===== config.mk =====
export PLATFORM = ihp-sg13g2
export DESIGN_NAME = result_pipe
export DESIGN_NICKNAME = d
export VERILOG_FILES = /design/src/rtl/pipe_pkg.sv /design/src/rtl/result_pipe_hazard_detect.sv /design/src/rtl/result_pipe.sv
export SDC_FILE = /design/constraint.sdc
export NUM_CORES = 1
export LEC_CHECK = 0
export BUFFER_PORTS_ARGS = -buffer_cell sg13g2_buf_2
export CORE_MARGIN = 22
export CORE_UTILIZATION = 49
export CTS_CLUSTER_SIZE = 4
export DETAILED_ROUTE_END_ITERATION = 6
export GPL_TIMING_DRIVEN = 0
export HOLD_SLACK_MARGIN = 0.06
export PLACE_DENSITY_LB_ADDON = 0.1
export SYNTH_ARGS = -nofsm -noshare
export SYNTH_HDL_FRONTEND = slang
export SYNTH_SLANG_ARGS = --single-unit
export TNS_END_PERCENT = 10

===== constraint.sdc =====
create_clock -name Clock -period 1.4 [get_ports Clock]
set_input_delay 0.07 -clock Clock [delete_from_list [all_inputs] [get_ports Clock]]
set_output_delay 0.07 -clock Clock [all_outputs]
set_load 0.02 [all_outputs]

===== src/rtl/pipe_pkg.sv =====
// Shared types for the result pipeline: per-stage record, memory FSM states
// and the hard-wired zero register address.
package pipe_pkg;

  localparam int XLEN = 32;
  localparam int RAW  = 5;
  localparam int CNTW = 16;

  localparam logic [RAW-1:0] REG_ZERO = '0;

  typedef struct packed {
    logic            valid;
    logic            Wreg;
    logic            isLoad;
    logic            isStore;
    logic [RAW-1:0]  rd;
    logic [XLEN-1:0] data;
  } stage_t;

  typedef enum logic {
    MEM_IDLE = 1'b0,
    MEM_WAIT = 1'b1
  } mem_state_t;

  // A stage produces a register-file write only for a real instruction that
  // targets something other than x0.
  function automatic logic writes_reg(input stage_t s);
    return s.valid & s.Wreg & (s.rd != REG_ZERO);
  endfunction

endpackage


===== src/rtl/result_pipe_hazard_detect.sv =====
// Load-use detection: an ID source register that matches a load whose data
// is not yet available (in EXE, or in MEM while the memory has not answered).
module hazard_detect
  import pipe_pkg::*;
(
  input  logic           valid_id,
  input  logic [RAW-1:0] addr1,
  input  logic [RAW-1:0] addr2,
  input  stage_t         exe,
  input  stage_t         mem,
  input  logic           mem_ready,
  output logic           load_use
);

  function automatic logic src_hit(input logic [RAW-1:0] addr,
                                   input stage_t s,
                                   input logic pending);
    return (addr != REG_ZERO) & s.valid & s.isLoad & pending & (addr == s.rd);
  endfunction

  logic hit1;
  logic hit2;

  // A load in MEM only blocks while its data has not arrived this cycle.
  assign hit1 = src_hit(addr1, exe, 1'b1) | src_hit(addr1, mem, ~mem_ready);
  assign hit2 = src_hit(addr2, exe, 1'b1) | src_hit(addr2, mem, ~mem_ready);

  assign load_use = valid_id & (hit1 | hit2);

  logic unused_fields;
  assign unused_fields = ^{exe.Wreg, exe.isStore, exe.data,
                           mem.Wreg, mem.isStore, mem.data};

endmodule


===== src/rtl/result_pipe.sv =====
// EXE/MEM/WB result pipeline feeding the forwarding unit and the register
// file, with load-use stall, branch flush and data-memory wait handling.
module result_pipe
  import pipe_pkg::*;
(
  input  logic            Clock,
  input  logic            nReset,
  input  logic            valid_ID,
  input  logic [RAW-1:0]  rd_ID,
  input  logic            Wreg_ID,
  input  logic            isLoad_ID,
  input  logic            isStore_ID,
  input  logic [RAW-1:0]  addr1_ID,
  input  logic [RAW-1:0]  addr2_ID,
  input  logic [XLEN-1:0] alu_EXE,
  input  logic            flush,
  input  logic            mem_ready,
  input  logic [XLEN-1:0] mem_rdata,
  output logic            mem_req,
  output logic [XLEN-1:0] mem_addr,
  output logic            stall_ID,
  output logic [RAW-1:0]  rd_EXE,
  output logic [RAW-1:0]  rd_MEM,
  output logic [RAW-1:0]  rd_WB,
  output logic [XLEN-1:0] data_EXE,
  output logic [XLEN-1:0] data_MEM,
  output logic [XLEN-1:0] data_WB,
  output logic            Wreg_EXE,
  output logic            Wreg_MEM,
  output logic            Wreg_WB,
  output logic [CNTW-1:0] stall_cnt,
  output mem_state_t      mem_state
);

  stage_t          exe_q, mem_q, wb_q;
  stage_t          exe_d, mem_d, wb_d;
  mem_state_t      state_q, state_d;
  logic [CNTW-1:0] cnt_q;
  logic            mem_wait;
  logic            advance;
  logic            load_use;
  logic            take_id;
  logic [XLEN-1:0] mem_result;

  hazard_detect u_hazard (
    .valid_id  (valid_ID),
    .addr1     (addr1_ID),
    .addr2     (addr2_ID),
    .exe       (exe_q),
    .mem       (mem_q),
    .mem_ready (mem_ready),
    .load_use  (load_use)
  );

  assign mem_req    = mem_q.valid & (mem_q.isLoad | mem_q.isStore);
  assign mem_wait   = mem_req & ~mem_ready;
  assign advance    = ~mem_wait;
  assign stall_ID   = load_use | mem_wait;
  // A flush seen while frozen is dropped: ID is held and the branch unit reasserts.
  assign take_id    = valid_ID & ~load_use & ~flush;
  assign mem_result = mem_q.isLoad ? mem_rdata : mem_q.data;

  always_comb begin
    exe_d         = '0;
    exe_d.valid   = take_id;
    exe_d.Wreg    = Wreg_ID & take_id;
    exe_d.isLoad  = isLoad_ID;
    exe_d.isStore = isStore_ID;
    exe_d.rd      = rd_ID;

    mem_d         = exe_q;
    mem_d.data    = alu_EXE;

    wb_d          = mem_q;
    wb_d.data     = mem_result;
  end

  always_ff @(posedge Clock or negedge nReset) begin
    if (!nReset) begin
      exe_q <= '0;
      mem_q <= '0;
      wb_q  <= '0;
    end else if (advance) begin
      exe_q <= exe_d;
      mem_q <= mem_d;
      wb_q  <= wb_d;
    end
  end

  // Memory-wait FSM: tracks stall episodes and anchors the request-hold check.
  always_comb begin
    state_d = state_q;
    case (state_q)
      MEM_IDLE: if (mem_wait)  state_d = MEM_WAIT;
      MEM_WAIT: if (!mem_wait) state_d = MEM_IDLE;
      default:                 state_d = MEM_IDLE;
    endcase
  end

  always_ff @(posedge Clock or negedge nReset) begin
    if (!nReset) begin
      state_q <= MEM_IDLE;
      cnt_q   <= '0;
    end else begin
      state_q <= state_d;
      if (mem_wait && (cnt_q != {CNTW{1'b1}})) cnt_q <= cnt_q + CNTW'(1);
    end
  end

  always @(posedge Clock) begin
    if (nReset && (state_q == MEM_WAIT)) assert (mem_req);
  end

  assign mem_addr  = mem_q.data;
  assign rd_EXE    = exe_q.rd;
  assign rd_MEM    = mem_q.rd;
  assign rd_WB     = wb_q.rd;
  assign data_EXE  = alu_EXE;
  assign data_MEM  = mem_result;
  assign data_WB   = wb_q.data;
  // A load in EXE has no data yet; in MEM it is forwardable only once memory answers.
  assign Wreg_EXE  = writes_reg(exe_q) & ~exe_q.isLoad;
  assign Wreg_MEM  = writes_reg(mem_q) & (~mem_q.isLoad | mem_ready);
  assign Wreg_WB   = writes_reg(wb_q);
  assign stall_cnt = cnt_q;
  assign mem_state = state_q;

  logic unused_fields;
  assign unused_fields = ^{wb_q.isLoad, wb_q.isStore};

endmodule


* Yosys cells after proc, flatten, opt, wreduce, memory -nomap -nowiden
Index checks and enable logic that the tools add are counted.
** Operators by class
- Reduce and logical (&&, ||, !) cells :: 6
- Add/sub/neg operators :: 1
- Bitwise operators :: 39
- Multiplexer cells :: 2
- Equal/unequal tests :: 5
** Operator list (count)
- 32-bit two-way mux :: 1
- 1-bit AND :: 28
- 5-bit nonzero test :: 5
- 5-bit == test :: 4
- 16-bit by 1-bit adder with 16-bit output, second input constant :: 1
- 16-bit != test, second input constant :: 1
- 1-bit bitwise OR :: 6
- 1-bit NOT :: 5
- 1-bit logical AND :: 1
- 1-bit two-way mux :: 1
** Storage, ports and cells
- Input bits :: 87
- Logic and storage cells :: 70
- Output and inout port bits :: 165
- Flip-flop bits (word level) :: 106

* Longest topological paths before layout
Gate-level depths: netlist (run 1).
- Depth in word-level cells :: 12
- Depth in mapped cells :: 8
- Gate-level depth less buffers :: 5

* Cells and area by module
From an unflattened synthesis (run 1), not the netlist that was laid out.
** Second synthesis, totals
- Cell total of the unflattened synthesis :: 480
- Area, all modules :: 9672.5 um^2
** By module, submodules not included
- result_pipe :: area an instance 9200.7 um^2, cells each 444, times used 1, seq. area each 5192.8 um^2
- hazard_detect :: area an instance 471.7 um^2, cells each 36, times used 1, seq. area each 0.0 um^2

* Worst setup path after synthesis (run 1)
OpenSTA, ideal clock, no wires.
- Kind :: register to register
- From :: reg cnt_q[0], in the netlist stall_cnt[0]
- To :: reg cnt_q[10], in the netlist stall_cnt[10]
- Library setup time :: 125 ps
- Clock period less this slack :: 1296 ps
- Required time :: 1275 ps
- Stages on the path, launching flop included :: 7
- Arrival :: 1171 ps
- Buffers on the path :: 1
- Path slack :: 104 ps
- Path through :: dfrbpq_1 -> nand4_1 -> nor4_2 -> nor2b_2 -> buf_8 -> nand4_1 -> xnor2_1
** On the way
- Word-level cells in the longest chain between the ends :: 2
- Elaborated cells between the ends (all ways) :: 3
- Those cells by class :: add/sub: 1; eq/ne: 1; reduce/logical: 1
** RTL lines
- start, declared :: RTL line result_pipe.sv:38 : logic [CNTW-1:0] cnt_q;
- start signal, assigned :: RTL line result_pipe.sv:106 : if (mem_wait && (cnt_q != {CNTW{1'b1}})) cnt_q <= cnt_q + CNTW'(1);
- branches (longest 2 deep; another with 16-bit by 1-bit adder with 16-bit output)
Parallel ways; which one is timed is not known.
A chain may end at the register's enable or synchronous reset.

* Worst setup path after layout (run 1)
- From :: reg exe_q, in the netlist rd_EXE[1]
- To :: reg exe_q[39] in the netlist's numbering
** On the way
- Word-level cells in the longest chain between the ends :: 9
- Elaborated cells between the ends (all ways) :: 12
- Those cells by class :: eq/ne: 2; bitwise: 10
** RTL lines
- start, declared :: RTL line result_pipe.sv:35 : stage_t exe_q, mem_q, wb_q;
- start signal, assigned :: RTL line result_pipe.sv:80 : exe_q <= '0;
- start signal, assigned :: RTL line result_pipe.sv:84 : exe_q <= exe_d;
- 5-bit == test :: RTL line result_pipe_hazard_detect.sv:18 : return (addr != REG_ZERO) & s.valid & s.isLoad & pending & (addr == s.rd);
- 1-bit AND :: RTL line result_pipe_hazard_detect.sv:18
- 1-bit bitwise OR, on equally long branches :: RTL line result_pipe_hazard_detect.sv:25, result_pipe_hazard_detect.sv:26
- 1-bit bitwise OR * :: RTL line result_pipe_hazard_detect.sv:28 : assign load_use = valid_id & (hit1 | hit2);
- 1-bit AND * :: RTL line result_pipe_hazard_detect.sv:28
- 1-bit NOT * :: RTL line result_pipe.sv:60 : assign take_id = valid_ID & ~load_use & ~flush;
- 1-bit AND * (2 in series) :: RTL line result_pipe.sv:60
- 1-bit AND * :: RTL line result_pipe.sv:66 : exe_d.Wreg = Wreg_ID & take_id;
Mark *: on every way between the ends. The rest lies on a longest branch, timed or not.

==> flow_results.xml, run 1 <==
<?xml version="1.0" encoding="UTF-8"?>
<metrics>
  <group name="sta">
    <metric name="worst-slew-pin-transition" unit="ps">259</metric>
    <metric name="timing_max_transition_violations_final" unit="">0</metric>
    <metric name="report.final.hold_viol_count" unit="">0</metric>
    <metric name="layout_setup_ws" unit="ps">42.6</metric>
    <metric name="finClkSkew" unit="ps">10.7</metric>
    <metric name="timing.final.crit_share" unit="%">97.0</metric>
    <metric name="worst_slew_margin_rel" unit="%">89.7</metric>
    <metric name="setup_viol" unit="">0</metric>
    <metric name="maxClockFrequency" unit="MHz">737</metric>
    <metric name="fin_worst_hold_slack" unit="ps">78.4</metric>
    <metric name="post-route-min-period" unit="ps">1360</metric>
    <metric name="pins_over_their_fanout_limit" unit="">1</metric>
    <metric name="accumulated_negative_setup_slack" unit="ps">0</metric>
  </group>
  <group name="critical_path">
    <metric name="path_class" unit="">reg -&gt; reg</metric>
    <metric name="rrSetupSlack" unit="ps">40</metric>
    <metric name="worstSetupStartpointType" unit="">register</metric>
    <metric name="worst_r2r_startpoint" unit="">rd_EXE[1]</metric>
    <metric name="launching_element_of_the_worst_setup_path" unit="">rd_EXE[1]</metric>
    <metric name="critical_path_arrival" unit="ps">1510</metric>
    <metric name="crit_required" unit="ps">1550</metric>
    <metric name="critPathCapture" unit="">exe_q[39]</metric>
    <metric name="worstReg2RegEnd" unit="">exe_q[39]</metric>
    <metric name="critPathMaxFanout" unit="">6</metric>
    <metric name="r2r.worst_path.cells" unit="">10</metric>
    <metric name="cp_capture_type" unit="">register</metric>
  </group>
  <group name="cells_and_area">
    <metric name="area_grow_syn2layout" unit="%">48.2</metric>
    <metric name="final_cell_mix" unit="">sg13g2_buf_2, sg13g2_buf_1, sg13g2_mux2_1</metric>
    <metric name="drive_gt1_share" unit="%">35.6</metric>
    <metric name="antenna_cells_inserted" unit="">0</metric>
    <metric name="fillers" unit="">781</metric>
    <metric name="layout.nets" unit="">935</metric>
    <metric name="mostFrequentLayoutCell" unit="">sg13g2_buf_2</metric>
  </group>
  <group name="die">
    <metric name="die_h" unit="um">183</metric>
    <metric name="start_util" unit="%">50.3</metric>
    <metric name="core_area" unit="mm2">0.0189</metric>
    <metric name="fp-row-count" unit="">36</metric>
    <metric name="io_pins" unit="">252</metric>
    <metric name="die_w" unit="um">183</metric>
    <metric name="taps" unit="">0</metric>
    <metric name="die_outline_area" unit="mm2">0.0336</metric>
  </group>
  <group name="power">
    <metric name="p_int" unit="mW">7.48</metric>
    <metric name="static-leakage-power" unit="nW">433</metric>
    <metric name="combinationalPowerShare" unit="%">22.6</metric>
    <metric name="p_seq_share" unit="%">50.6</metric>
    <metric name="peakVddDrop" unit="uV">8510</metric>
    <metric name="sw_frac_of_total" unit="%">22.5</metric>
    <metric name="clkPwrFrac" unit="%">26.8</metric>
    <metric name="power.density_cell_area" unit="mW/mm2">685</metric>
    <metric name="power_switching" unit="mW">2.17</metric>
  </group>
  <group name="yosys">
    <metric name="synthFlopType" unit="">sg13g2_dfrbpq_1</metric>
    <metric name="synth.net_count" unit="">554</metric>
    <metric name="mappedNetlistArea" unit="mm2">0.00950</metric>
    <metric name="netlist_instances" unit="">467</metric>
    <metric name="share_of_the_yosys_chip_area_belonging_to_registers" unit="%">54.7</metric>
    <metric name="synthesis.area_per_instance" unit="um2">20.3</metric>
    <metric name="synth_cell_types" unit="">30</metric>
    <metric name="number_of_storage_elements_in_the_synthesis_netlist" unit="">106</metric>
    <metric name="yosys_warnings" unit="">1</metric>
  </group>
  <group name="drt">
    <metric name="detailedRoute.firstPassIterationCount" unit="">4</metric>
    <metric name="route.detailed.wl_per_inst" unit="um">30.7</metric>
    <metric name="drc_viols" unit="">0</metric>
    <metric name="detail_route.wirelength.metal2" unit="mm">13.8</metric>
    <metric name="finalWirelength" unit="mm">26.2</metric>
    <metric name="vias_per_cell" unit="">5.34</metric>
    <metric name="detail_route.iter0.violations" unit="">206</metric>
    <metric name="ant_nets" unit="">0</metric>
    <metric name="detailroute.wirelength.metal3" unit="mm">11.8</metric>
    <metric name="vias" unit="">4546</metric>
    <metric name="topRoutingLayerUsed" unit="">Metal4</metric>
    <metric name="metal4WireLength" unit="um">555</metric>
  </group>
  <group name="hold_path">
    <metric name="worstHoldPathType" unit="">in -&gt; reg</metric>
  </group>
  <group name="clock_tree">
    <metric name="worstSkewPairLatency" unit="ps">300</metric>
    <metric name="cts_buffer_depth" unit="">2</metric>
    <metric name="cts-buffers-inserted" unit="">17</metric>
    <metric name="clock_tree_from_tritoncts" unit="">built</metric>
    <metric name="root_buffer" unit="">sg13g2_buf_8</metric>
    <metric name="numClockSinks" unit="">106</metric>
    <metric name="worst_setup_hold_path_clk_slew" unit="ps">30</metric>
    <metric name="cts.htree.levels" unit="">4</metric>
  </group>
  <group name="global_route">
    <metric name="grt.overflow.total" unit="">0</metric>
    <metric name="grt_first_pass_wirelength" unit="mm">37.1</metric>
    <metric name="grt_pass1_vias" unit="">4740</metric>
    <metric name="grt_antenna_before_repair" unit="">0</metric>
    <metric name="grt_start_max_net_pins" unit="">17</metric>
    <metric name="grt.total_usage" unit="%">10.1</metric>
  </group>
  <group name="status">
    <metric name="outcome" unit="">finished with violations</metric>
    <metric name="violations" unit="">max-fanout violations</metric>
  </group>
  <group name="place">
    <metric name="dp_hpwl" unit="mm">20.0</metric>
    <metric name="place.port_buffers" unit="">251</metric>
    <metric name="pre_cts_slack" unit="ps">-375</metric>
    <metric name="gp_routability_congestion" unit="">0.623</metric>
  </group>
  <group name="flow_run">
    <metric name="max-cap-violations" unit="">0</metric>
  </group>
</metrics>
==> final cells by class <==
| type | count | area, um2 | share of cell area [%] |
|---|---|---|---|
| clock inverters | 6 | 32.7 | 0.232 |
| inverters | 7 | 43.5 | 0.309 |
| clock buffers | 17 | 749 | 5.32 |
| flip-flops and latches | 106 | 5200 | 36.9 |
| plain buffers | 127 | 994 | 7.06 |
| repair buffers | 362 | 3720 | 26.4 |
| multi-input cells | 227 | 3340 | 23.7 |
==> worst min-delay path by stage <==
stage / slack [ps] / start / endpoint / cells past startpoint
2_1_floorplan: 170 / nReset / data_WB[0] / 0
3_3_place_gp: 260 / Wreg_ID / exe_q[39] / 3
4_1_cts: 60 / mem_rdata[14] / data_WB[14] / 3
3_5_place_dp: 260 / rd_ID[4] / rd_EXE[4] / 2
5_1_grt: 60 / mem_rdata[13] / data_WB[13] / 3
6_report: 80 / mem_rdata[30] / data_WB[30] / 3
==> power by group through the flow <==
| stage | combinational, mW | clock [mW] | sequential [mW] |
|---|---|---|---|
| 3_5_place_dp | 2.01 | 0 | 4.91 |
| 3_3_place_gp | 1.95 | 0 | 4.90 |
| 2_1_floorplan | 1.15 | 0 | 4.87 |
| 5_1_grt | 2.32 | 2.72 | 4.92 |
| 4_1_cts | 2.13 | 2.62 | 4.88 |
| 6_report | 2.18 | 2.59 | 4.88 |
==> metrics by stage <==
step	utilization [%]	total power [mW]	std cells	instance area, um2
after CTS	72.4	9.63	824	13700
after floorplan	-	6.02	467	9500
final	74.6	9.65	852	14100
after global placement	62.4	6.85	718	11800
after detailed placement	63.6	6.92	749	12000
after global routing	74.6	9.97	852	14100
==> logic make-up after synthesis <==
logic type,Yosys count,synth area share (%)
buffers and inverters,134,10.6
DFF,106,54.7
xor gates and xnor gates,33,5.04
AOI/OAI and AO/OA,13,1.36
and+or+nand+nor,69,6.95
muxes,112,21.4
==> routing by layer <==
layer / vias up / GRT usage, %
Metal5: - / 0
Metal2: 2119 / 25.2
Metal1: 2336 / -
Metal3: 91 / 16.3
Metal4: 0 / 0
==> Yosys cell counts, types with 2 or more instances <==
master	count	area [um2]
sg13g2_mux2_1	112	2030
sg13g2_nor2_1	6	43.5
sg13g2_nand4_1	8	87.1
sg13g2_dfrbpq_1	106	5190
sg13g2_a21oi_1	4	36.3
sg13g2_inv_1	6	32.7
sg13g2_nand2_1	14	102
sg13g2_nor4_1	9	98.0
sg13g2_and3_1	2	25.4
sg13g2_nor2b_1	7	63.5
sg13g2_buf_1	114	827
sg13g2_nand2b_1	6	54.4
sg13g2_nor3_1	2	18.1
sg13g2_buf_2	11	99.8
sg13g2_o21ai_1	6	54.4
sg13g2_nand3_1	9	81.6
sg13g2_xnor2_1	14	203
sg13g2_xor2_1	19	276
==> what timing repair did <==
action	in CTS	in global routing
pin swaps	6	7
hold buffers	48	16
hold endpoints to repair	48	16
resized for setup	15	9
setup buffers	4	12
endpoints found under the setup margin	82	42
cloned	0	0
==> worst max-delay path: stages (launching register included) <==
cell             delay (ps)
sg13g2_dfrbpq_1         260
sg13g2_xor2_1           160
sg13g2_nor4_2            60
sg13g2_nand3_1           60
sg13g2_nand4_1          160
sg13g2_buf_1            110
sg13g2_buf_1             70
sg13g2_buf_1             70
sg13g2_buf_1             60
sg13g2_buf_1             80
sg13g2_o21ai_1          120
==> state kept, by name, indices dropped and copies added (netlist names) <==
signal	count
mem_q	4
rd_WB	5
wb_q	2
rd_MEM	5
rd_EXE	5
data_WB	32
stall_cnt	16
exe_q	4
mem_addr	32
mem_state	1
Power figures use the tool's default switching activity.
==> inputs of run 2 (changes only) <==
--- a/config.mk
+++ b/config.mk
@@ -13,6 +13,7 @@
 export GPL_TIMING_DRIVEN = 0
 export HOLD_SLACK_MARGIN = 0.06
 export PLACE_DENSITY_LB_ADDON = 0.1
+export RECOVER_POWER = 100
 export SYNTH_ARGS = -nofsm -noshare
 export SYNTH_HDL_FRONTEND = slang
 export SYNTH_SLANG_ARGS = --single-unit
==> run 2 against run 1 <==
Compared with the run above:
- the flow still finishes with violations (max-fanout violations)
- die area is the same
- fmax grew 1.3%
- via count shrank 0.53%
- clock-buffer cell count is the same
- clock skew is essentially flat
- routed wire length shrank 0.51%
- flip-flop and latch count is the same
==> flow_results.xml, run 2 (synthesis gave the netlist of run 1 again) <==
<?xml version="1.0" encoding="UTF-8"?>
<metrics>
  <group name="status">
    <metric name="outcome" unit="">finished with violations</metric>
    <metric name="violations" unit="">max-fanout violations</metric>
  </group>
  <group name="cells_and_area">
    <metric name="finish.cell_count_without_fillers" unit="">852</metric>
    <metric name="mostFrequentLayoutCell" unit="">sg13g2_buf_1</metric>
    <metric name="antenna_cells_inserted" unit="">0</metric>
    <metric name="fillers" unit="">876</metric>
    <metric name="layout.cell_area.non_filler" unit="mm2">0.0138</metric>
    <metric name="area_grow_syn2layout" unit="%">45.5</metric>
    <metric name="final_cell_mix" unit="">sg13g2_buf_1, sg13g2_buf_2, sg13g2_mux2_1</metric>
    <metric name="layout.nets" unit="">935</metric>
    <metric name="drive_gt1_share" unit="%">18.9</metric>
    <metric name="core_utilization_of_the_finished_layout" unit="%">73.2</metric>
  </group>
  <group name="clock_tree">
    <metric name="numClockSinks" unit="">106</metric>
    <metric name="worstSkewPairLatency" unit="ps">300</metric>
    <metric name="cts_buffer_depth" unit="">2</metric>
    <metric name="cts.htree.levels" unit="">4</metric>
    <metric name="clock_tree_from_tritoncts" unit="">built</metric>
    <metric name="cts-buffers-inserted" unit="">17</metric>
    <metric name="worst_setup_hold_path_clk_slew" unit="ps">30</metric>
    <metric name="root_buffer" unit="">sg13g2_buf_8</metric>
  </group>
  <group name="drt">
    <metric name="drc_viols" unit="">0</metric>
    <metric name="detailedRoute.firstPassIterationCount" unit="">4</metric>
    <metric name="topRoutingLayerUsed" unit="">Metal4</metric>
    <metric name="detail_route.wirelength.metal2" unit="mm">13.7</metric>
    <metric name="detailroute.wirelength.metal3" unit="mm">11.8</metric>
    <metric name="detail_route.iter0.violations" unit="">197</metric>
    <metric name="vias_per_cell" unit="">5.31</metric>
    <metric name="metal4WireLength" unit="um">534</metric>
    <metric name="route.detailed.wl_per_inst" unit="um">30.6</metric>
    <metric name="finalWirelength" unit="mm">26.1</metric>
    <metric name="vias" unit="">4522</metric>
    <metric name="ant_nets" unit="">0</metric>
  </group>
  <group name="critical_path">
    <metric name="path_class" unit="">reg -&gt; reg</metric>
    <metric name="worst_r2r_startpoint" unit="">rd_EXE[1]</metric>
    <metric name="r2r.worst_path.cells" unit="">10</metric>
    <metric name="critPathMostFrequentCell" unit="">sg13g2_buf_1</metric>
    <metric name="path_delay_family" unit="">buffers and inverters</metric>
    <metric name="crit_required" unit="ps">1560</metric>
    <metric name="worstSetupStartpointType" unit="">register</metric>
    <metric name="cp_capture_type" unit="">register</metric>
    <metric name="critPathMaxFanout" unit="">6</metric>
    <metric name="timing.critical_path.cells" unit="">xor2_1 -&gt; nor4_2 -&gt; nand3_1 -&gt; nand4_1 -&gt; buf_1 -&gt; buf_1 -&gt; buf_1 -&gt; buf_1 -&gt; buf_1 -&gt; o21ai_1</metric>
    <metric name="critical_path_arrival" unit="ps">1500</metric>
    <metric name="launching_element_of_the_worst_setup_path" unit="">rd_EXE[1]</metric>
    <metric name="worstReg2RegEnd" unit="">exe_q[39]</metric>
    <metric name="crit_buf_inv" unit="">5</metric>
    <metric name="crit_slowest_cell" unit="">sg13g2_dfrbpq_1</metric>
    <metric name="rrSetupSlack" unit="ps">60</metric>
    <metric name="worst_path_largest_cell_delay" unit="ps">260</metric>
    <metric name="critPathCapture" unit="">exe_q[39]</metric>
    <metric name="critical_path_depth" unit="">10</metric>
  </group>
  <group name="sta">
    <metric name="maxClockFrequency" unit="MHz">747</metric>
    <metric name="layout_setup_ws" unit="ps">60.5</metric>
    <metric name="setup_viol" unit="">0</metric>
    <metric name="report.final.hold_viol_count" unit="">0</metric>
    <metric name="accumulated_negative_setup_slack" unit="ps">0</metric>
    <metric name="worst-slew-pin-transition" unit="ps">274</metric>
    <metric name="pins_over_their_fanout_limit" unit="">1</metric>
    <metric name="post-route-min-period" unit="ps">1340</metric>
    <metric name="timing.final.crit_share" unit="%">95.7</metric>
    <metric name="worst_slew_margin_rel" unit="%">89.1</metric>
    <metric name="timing_max_transition_violations_final" unit="">0</metric>
    <metric name="finClkSkew" unit="ps">11.0</metric>
    <metric name="fin_worst_hold_slack" unit="ps">76.4</metric>
  </group>
  <group name="hold_path">
    <metric name="hold-path-cell-count" unit="">3</metric>
    <metric name="worstHoldPathType" unit="">in -&gt; reg</metric>
  </group>
  <group name="place">
    <metric name="pre_cts_slack" unit="ps">-375</metric>
    <metric name="dp_hpwl" unit="mm">20.0</metric>
    <metric name="place.port_buffers" unit="">251</metric>
    <metric name="place.detailed.instances" unit="">749</metric>
    <metric name="placed_area" unit="mm2">0.0120</metric>
    <metric name="gp_routability_congestion" unit="">0.623</metric>
  </group>
  <group name="die">
    <metric name="die_outline_area" unit="mm2">0.0336</metric>
    <metric name="start_util" unit="%">50.3</metric>
    <metric name="fp-row-count" unit="">36</metric>
    <metric name="die_h" unit="um">183</metric>
    <metric name="taps" unit="">0</metric>
    <metric name="core_area" unit="mm2">0.0189</metric>
    <metric name="io_pins" unit="">252</metric>
    <metric name="die_w" unit="um">183</metric>
  </group>
  <group name="global_route">
    <metric name="grt_start_max_net_pins" unit="">17</metric>
    <metric name="grt.total_usage" unit="%">10.1</metric>
    <metric name="grt.overflow.total" unit="">0</metric>
    <metric name="grt_antenna_before_repair" unit="">0</metric>
    <metric name="grt_pass1_vias" unit="">4740</metric>
    <metric name="grt_first_pass_wirelength" unit="mm">37.1</metric>
  </group>
  <group name="power">
    <metric name="peakVddDrop" unit="uV">7200</metric>
    <metric name="p_total" unit="mW">9.53</metric>
    <metric name="power.density_cell_area" unit="mW/mm2">690</metric>
    <metric name="static-leakage-power" unit="nW">429</metric>
  </group>
  <group name="flow_run">
    <metric name="max-cap-violations" unit="">0</metric>
  </group>
</metrics>
[run 2: changes by cell type in the layout (fill, tap and decap cells not counted)]
cell            delta
sg13g2_a21oi_2     -1
sg13g2_a21oi_1     +1
sg13g2_buf_2     -141
sg13g2_buf_1     +141
[run 2: cell type report]
type | instances | area (um2) | area share, %
Sequential cell | 106 | 5200 | 37.6
Timing Repair Buffer | 362 | 3470 | 25.1
Multi-Input combinational cell | 227 | 3330 | 24.1
Buffer | 127 | 989 | 7.16
Clock buffer | 17 | 749 | 5.42
Inverter | 7 | 43.5 | 0.315
Clock inverter | 6 | 32.7 | 0.236
[run 2: how the worst min path moves through the flow]
stage	from	slack (ps)	to
floorplan	nReset	170	data_WB[0]
finish	mem_rdata[26]	80	data_WB[26]
CTS	mem_rdata[14]	60	data_WB[14]
detailed placement	rd_ID[4]	260	rd_EXE[4]
global placement	Wreg_ID	260	exe_q[39]
global route	mem_rdata[13]	60	data_WB[13]
[run 2: timing repair]
item                                    CTS  global route
pin swaps                                 6             7
setup buffers                             4            12
resized for setup                        15             9
endpoints found under the hold margin    48            16
hold buffers                             48            16
cloned                                    0             0
endpoints found under the setup margin   82            42
[run 2: routing by layer]
layer   global-route usage (%)  vias up
Metal5                       0        -
Metal4                       0        0
Metal3                    16.3       86
Metal2                    25.2     2099
Metal1                       -     2337
[run 2: worst min-delay path, stage by stage]
cell	delay (ps)
sg13g2_buf_2	50
sg13g2_mux2_1	100
sg13g2_mux2_1	90
[run 2: where the power goes]
group | switching, mW | internal [mW] | total, mW
logic | 1.06 | 1.00 | 2.06
registers | 0.236 | 4.64 | 4.88
clock network | 0.865 | 1.72 | 2.59
==> inputs of run 3 (changes only) <==
--- a/config.mk
+++ b/config.mk
@@ -7,7 +7,7 @@
 export LEC_CHECK = 0
 export BUFFER_PORTS_ARGS = -buffer_cell sg13g2_buf_2
 export CORE_MARGIN = 22
-export CORE_UTILIZATION = 49
+export CORE_UTILIZATION = 44
 export CTS_CLUSTER_SIZE = 4
 export DETAILED_ROUTE_END_ITERATION = 6
 export GPL_TIMING_DRIVEN = 0
==> constraint.sdc (replaced) <==
create_clock -name Clock -period 1.2 [get_ports Clock]
set_input_delay 0.06 -clock Clock [delete_from_list [all_inputs] [get_ports Clock]]
set_output_delay 0.06 -clock Clock [all_outputs]
set_load 0.02 [all_outputs]
==> run 3 against run 2 <==
Compared with the run above:
- the run ends with max-fanout violations, negative setup slack unresolved
- clock skew about the same
- clock-buffer cell count increased by 9
- flip-flop and latch count unchanged
- power increased by 21%
- non-clock buffer count increased by 8
- sequential power grew 17%
- die area is 8.6% higher
- global-route usage decreased by 0.56 points
- cell count rose by 2.0%
- critical endpoint is now stall_ID
- largest power group unchanged
- highest routed layer unchanged
==> flow_results.xml, run 3 (synthesis gave the netlist of run 1 again) <==
<?xml version="1.0" encoding="UTF-8"?>
<metrics>
  <group name="clock_tree">
    <metric name="numClockSinks" unit="">106</metric>
    <metric name="clock_tree_from_tritoncts" unit="">built</metric>
    <metric name="cts-buffers-inserted" unit="">17</metric>
    <metric name="worstSkewPairLatency" unit="ps">300</metric>
    <metric name="root_buffer" unit="">sg13g2_buf_8</metric>
    <metric name="worst_setup_hold_path_clk_slew" unit="ps">30</metric>
    <metric name="cts_buffer_depth" unit="">2</metric>
    <metric name="cts.htree.levels" unit="">4</metric>
  </group>
  <group name="power">
    <metric name="power.density_cell_area" unit="mW/mm2">796</metric>
    <metric name="combinationalPowerShare" unit="%">23.3</metric>
    <metric name="static-leakage-power" unit="nW">549</metric>
    <metric name="p_seq_share" unit="%">49.4</metric>
    <metric name="p_total" unit="mW">11.5</metric>
    <metric name="p_int" unit="mW">8.93</metric>
    <metric name="power_switching" unit="mW">2.58</metric>
    <metric name="sw_frac_of_total" unit="%">22.4</metric>
    <metric name="clkPwrFrac" unit="%">27.3</metric>
    <metric name="peakVddDrop" unit="uV">9910</metric>
  </group>
  <group name="drt">
    <metric name="finalWirelength" unit="mm">26.1</metric>
    <metric name="detailroute.wirelength.metal3" unit="mm">11.5</metric>
    <metric name="drc_viols" unit="">0</metric>
    <metric name="route.detailed.wl_per_inst" unit="um">30.0</metric>
    <metric name="metal4WireLength" unit="um">310</metric>
    <metric name="detail_route.iter0.violations" unit="">221</metric>
    <metric name="vias_per_cell" unit="">5.23</metric>
    <metric name="ant_nets" unit="">0</metric>
    <metric name="detailedRoute.firstPassIterationCount" unit="">4</metric>
    <metric name="detail_route.wirelength.metal2" unit="mm">14.2</metric>
    <metric name="vias" unit="">4547</metric>
  </group>
  <group name="sta">
    <metric name="timing_max_transition_violations_final" unit="">0</metric>
    <metric name="post-route-min-period" unit="ps">1370</metric>
    <metric name="worst_slew_margin_rel" unit="%">90.4</metric>
    <metric name="finClkSkew" unit="ps">10.6</metric>
    <metric name="layout_setup_ws" unit="ps">-167</metric>
    <metric name="timing.final.crit_share" unit="%">114</metric>
    <metric name="pins_over_their_fanout_limit" unit="">1</metric>
    <metric name="setup_viol" unit="">35</metric>
    <metric name="worst-slew-pin-transition" unit="ps">241</metric>
    <metric name="report.final.hold_viol_count" unit="">0</metric>
    <metric name="maxClockFrequency" unit="MHz">731</metric>
    <metric name="fin_worst_hold_slack" unit="ps">77.6</metric>
    <metric name="rsz0062_at_grt" unit="">yes</metric>
  </group>
  <group name="global_route">
    <metric name="grt_antenna_before_repair" unit="">0</metric>
    <metric name="grt_first_pass_wirelength" unit="mm">38.0</metric>
    <metric name="grt.overflow.total" unit="">0</metric>
    <metric name="grt_pass1_vias" unit="">4917</metric>
    <metric name="grt_start_max_net_pins" unit="">17</metric>
    <metric name="grt.total_usage" unit="%">9.56</metric>
  </group>
  <group name="critical_path">
    <metric name="timing.critical_path.cells" unit="">buf_8 -&gt; buf_1 -&gt; nor2_2 -&gt; nand2b_1 -&gt; buf_8 -&gt; inv_4 -&gt; buf_8 -&gt; buf_8 -&gt; a21o_1 -&gt; buf_8</metric>
    <metric name="worst_r2r_startpoint" unit="">mem_q[38]</metric>
    <metric name="worstReg2RegEnd" unit="">data_WB[15]</metric>
    <metric name="crit_required" unit="ps">1140</metric>
    <metric name="cp_capture_type" unit="">output port</metric>
    <metric name="worstSetupStartpointType" unit="">register</metric>
    <metric name="crit_slowest_cell" unit="">sg13g2_dfrbpq_1</metric>
    <metric name="critical_path_depth" unit="">10</metric>
    <metric name="crit_buf_inv" unit="">7</metric>
    <metric name="worst_path_largest_cell_delay" unit="ps">180</metric>
    <metric name="path_class" unit="">reg -&gt; out</metric>
    <metric name="path_delay_family" unit="">buffers and inverters</metric>
    <metric name="r2r.worst_path.cells" unit="">10</metric>
    <metric name="rrSetupSlack" unit="ps">-50</metric>
    <metric name="critPathMaxFanout" unit="">8</metric>
    <metric name="critPathMostFrequentCell" unit="">sg13g2_buf_8</metric>
    <metric name="critical_path_arrival" unit="ps">1310</metric>
  </group>
  <group name="cells_and_area">
    <metric name="layout.cell_area.non_filler" unit="mm2">0.0145</metric>
    <metric name="fillers" unit="">962</metric>
    <metric name="final_cell_mix" unit="">sg13g2_buf_1, sg13g2_buf_2, sg13g2_mux2_1</metric>
    <metric name="layout.nets" unit="">943</metric>
    <metric name="area_grow_syn2layout" unit="%">52.2</metric>
    <metric name="antenna_cells_inserted" unit="">0</metric>
    <metric name="mostFrequentLayoutCell" unit="">sg13g2_buf_1</metric>
    <metric name="drive_gt1_share" unit="%">29.9</metric>
    <metric name="core_utilization_of_the_finished_layout" unit="%">68.8</metric>
  </group>
  <group name="hold_path">
    <metric name="worst_hold_path.endpoint" unit="">data_WB[15]</metric>
    <metric name="worstHoldStart" unit="">mem_rdata[15]</metric>
    <metric name="hold-path-cell-count" unit="">3</metric>
    <metric name="worstHoldPathType" unit="">in -&gt; reg</metric>
  </group>
  <group name="place">
    <metric name="gp_routability_congestion" unit="">0.626</metric>
    <metric name="place.port_buffers" unit="">251</metric>
    <metric name="pre_cts_slack" unit="ps">-602</metric>
    <metric name="placed_area" unit="mm2">0.0120</metric>
    <metric name="dp_hpwl" unit="mm">19.7</metric>
  </group>
  <group name="die">
    <metric name="die_w" unit="um">191</metric>
    <metric name="core_area" unit="mm2">0.0210</metric>
    <metric name="io_pins" unit="">252</metric>
    <metric name="die_outline_area" unit="mm2">0.0365</metric>
    <metric name="die_h" unit="um">191</metric>
    <metric name="taps" unit="">0</metric>
    <metric name="start_util" unit="%">45.2</metric>
    <metric name="fp-row-count" unit="">38</metric>
  </group>
  <group name="status">
    <metric name="violations" unit="">max-fanout violations, negative setup slack</metric>
    <metric name="outcome" unit="">finished with violations</metric>
  </group>
  <group name="flow_run">
    <metric name="max-cap-violations" unit="">0</metric>
  </group>
</metrics>
==> run 3: cell count changes in the layout (fill, tap and decap cells not counted), sizes merged <==
cell,before,now
buf,442,454
dlygate4sd3,64,69
==> run 3: per-stage QoR <==
step,std cells,setup TNS (ps)
after floorplan,467,0
after global placement,718,-47120
after detailed placement,747,-25800
after CTS,866,-541
after global routing,869,-4670
final,869,-932
==> run 3: worst max path at each step <==
stage / start / end / slack, ps
floorplan: stall_cnt[1] / stall_cnt[10] / 2
global placement: nReset / data_WB[6] / -430
detailed placement: mem_q[38] / data_WB[9] / -600
CTS: mem_q[38] / stall_ID / -140
global route: mem_q[38] / stall_ID / -270
finish: mem_q[38] / stall_ID / -170
==> run 3: what timing repair did <==
item	in CTS	in global routing
hold buffers	69	0
setup buffers	19	8
pin swaps	11	7
gates resized for setup	43	24
hold endpoints to repair	69	0
setup endpoints to repair	101	91
==> run 3: worst min-delay path, delay by kind of cell <==
kind,cells,cell delay (ps)
muxes,2,200
buffers and inverters,1,50
==> run 3: cell type report <==
| class | count | area [um2] | share of cell area [%] |
|---|---|---|---|
| sequential | 106 | 5210 | 36.0 |
| timing repair buffer | 370 | 3940 | 27.2 |
| multi-input combinational | 227 | 3330 | 23.0 |
| buffer | 127 | 1090 | 7.55 |
| clock buffer | 26 | 815 | 5.63 |
| inverter | 7 | 43.5 | 0.301 |
| clock inverter | 6 | 32.7 | 0.226 |
==> run 3: metal layers <==
metal	track usage (%)	vias up	part of all wire [%]
Metal5	0	-	0
Metal4	0	0	1.2
Metal3	14.8	62	44
Metal2	24.6	2120	55
Metal1	-	2365	-
==> run 3: power groups by stage <==
stage                     combinational [mW]  sequential, mW  clock, mW
after floorplan                         1.34            5.70          0
after global placement                  2.28            5.74          0
after detailed placement                2.35            5.73          0
after CTS                               2.62            5.70       3.19
after global routing                    2.87            5.74       3.32
final                                   2.68            5.69       3.14
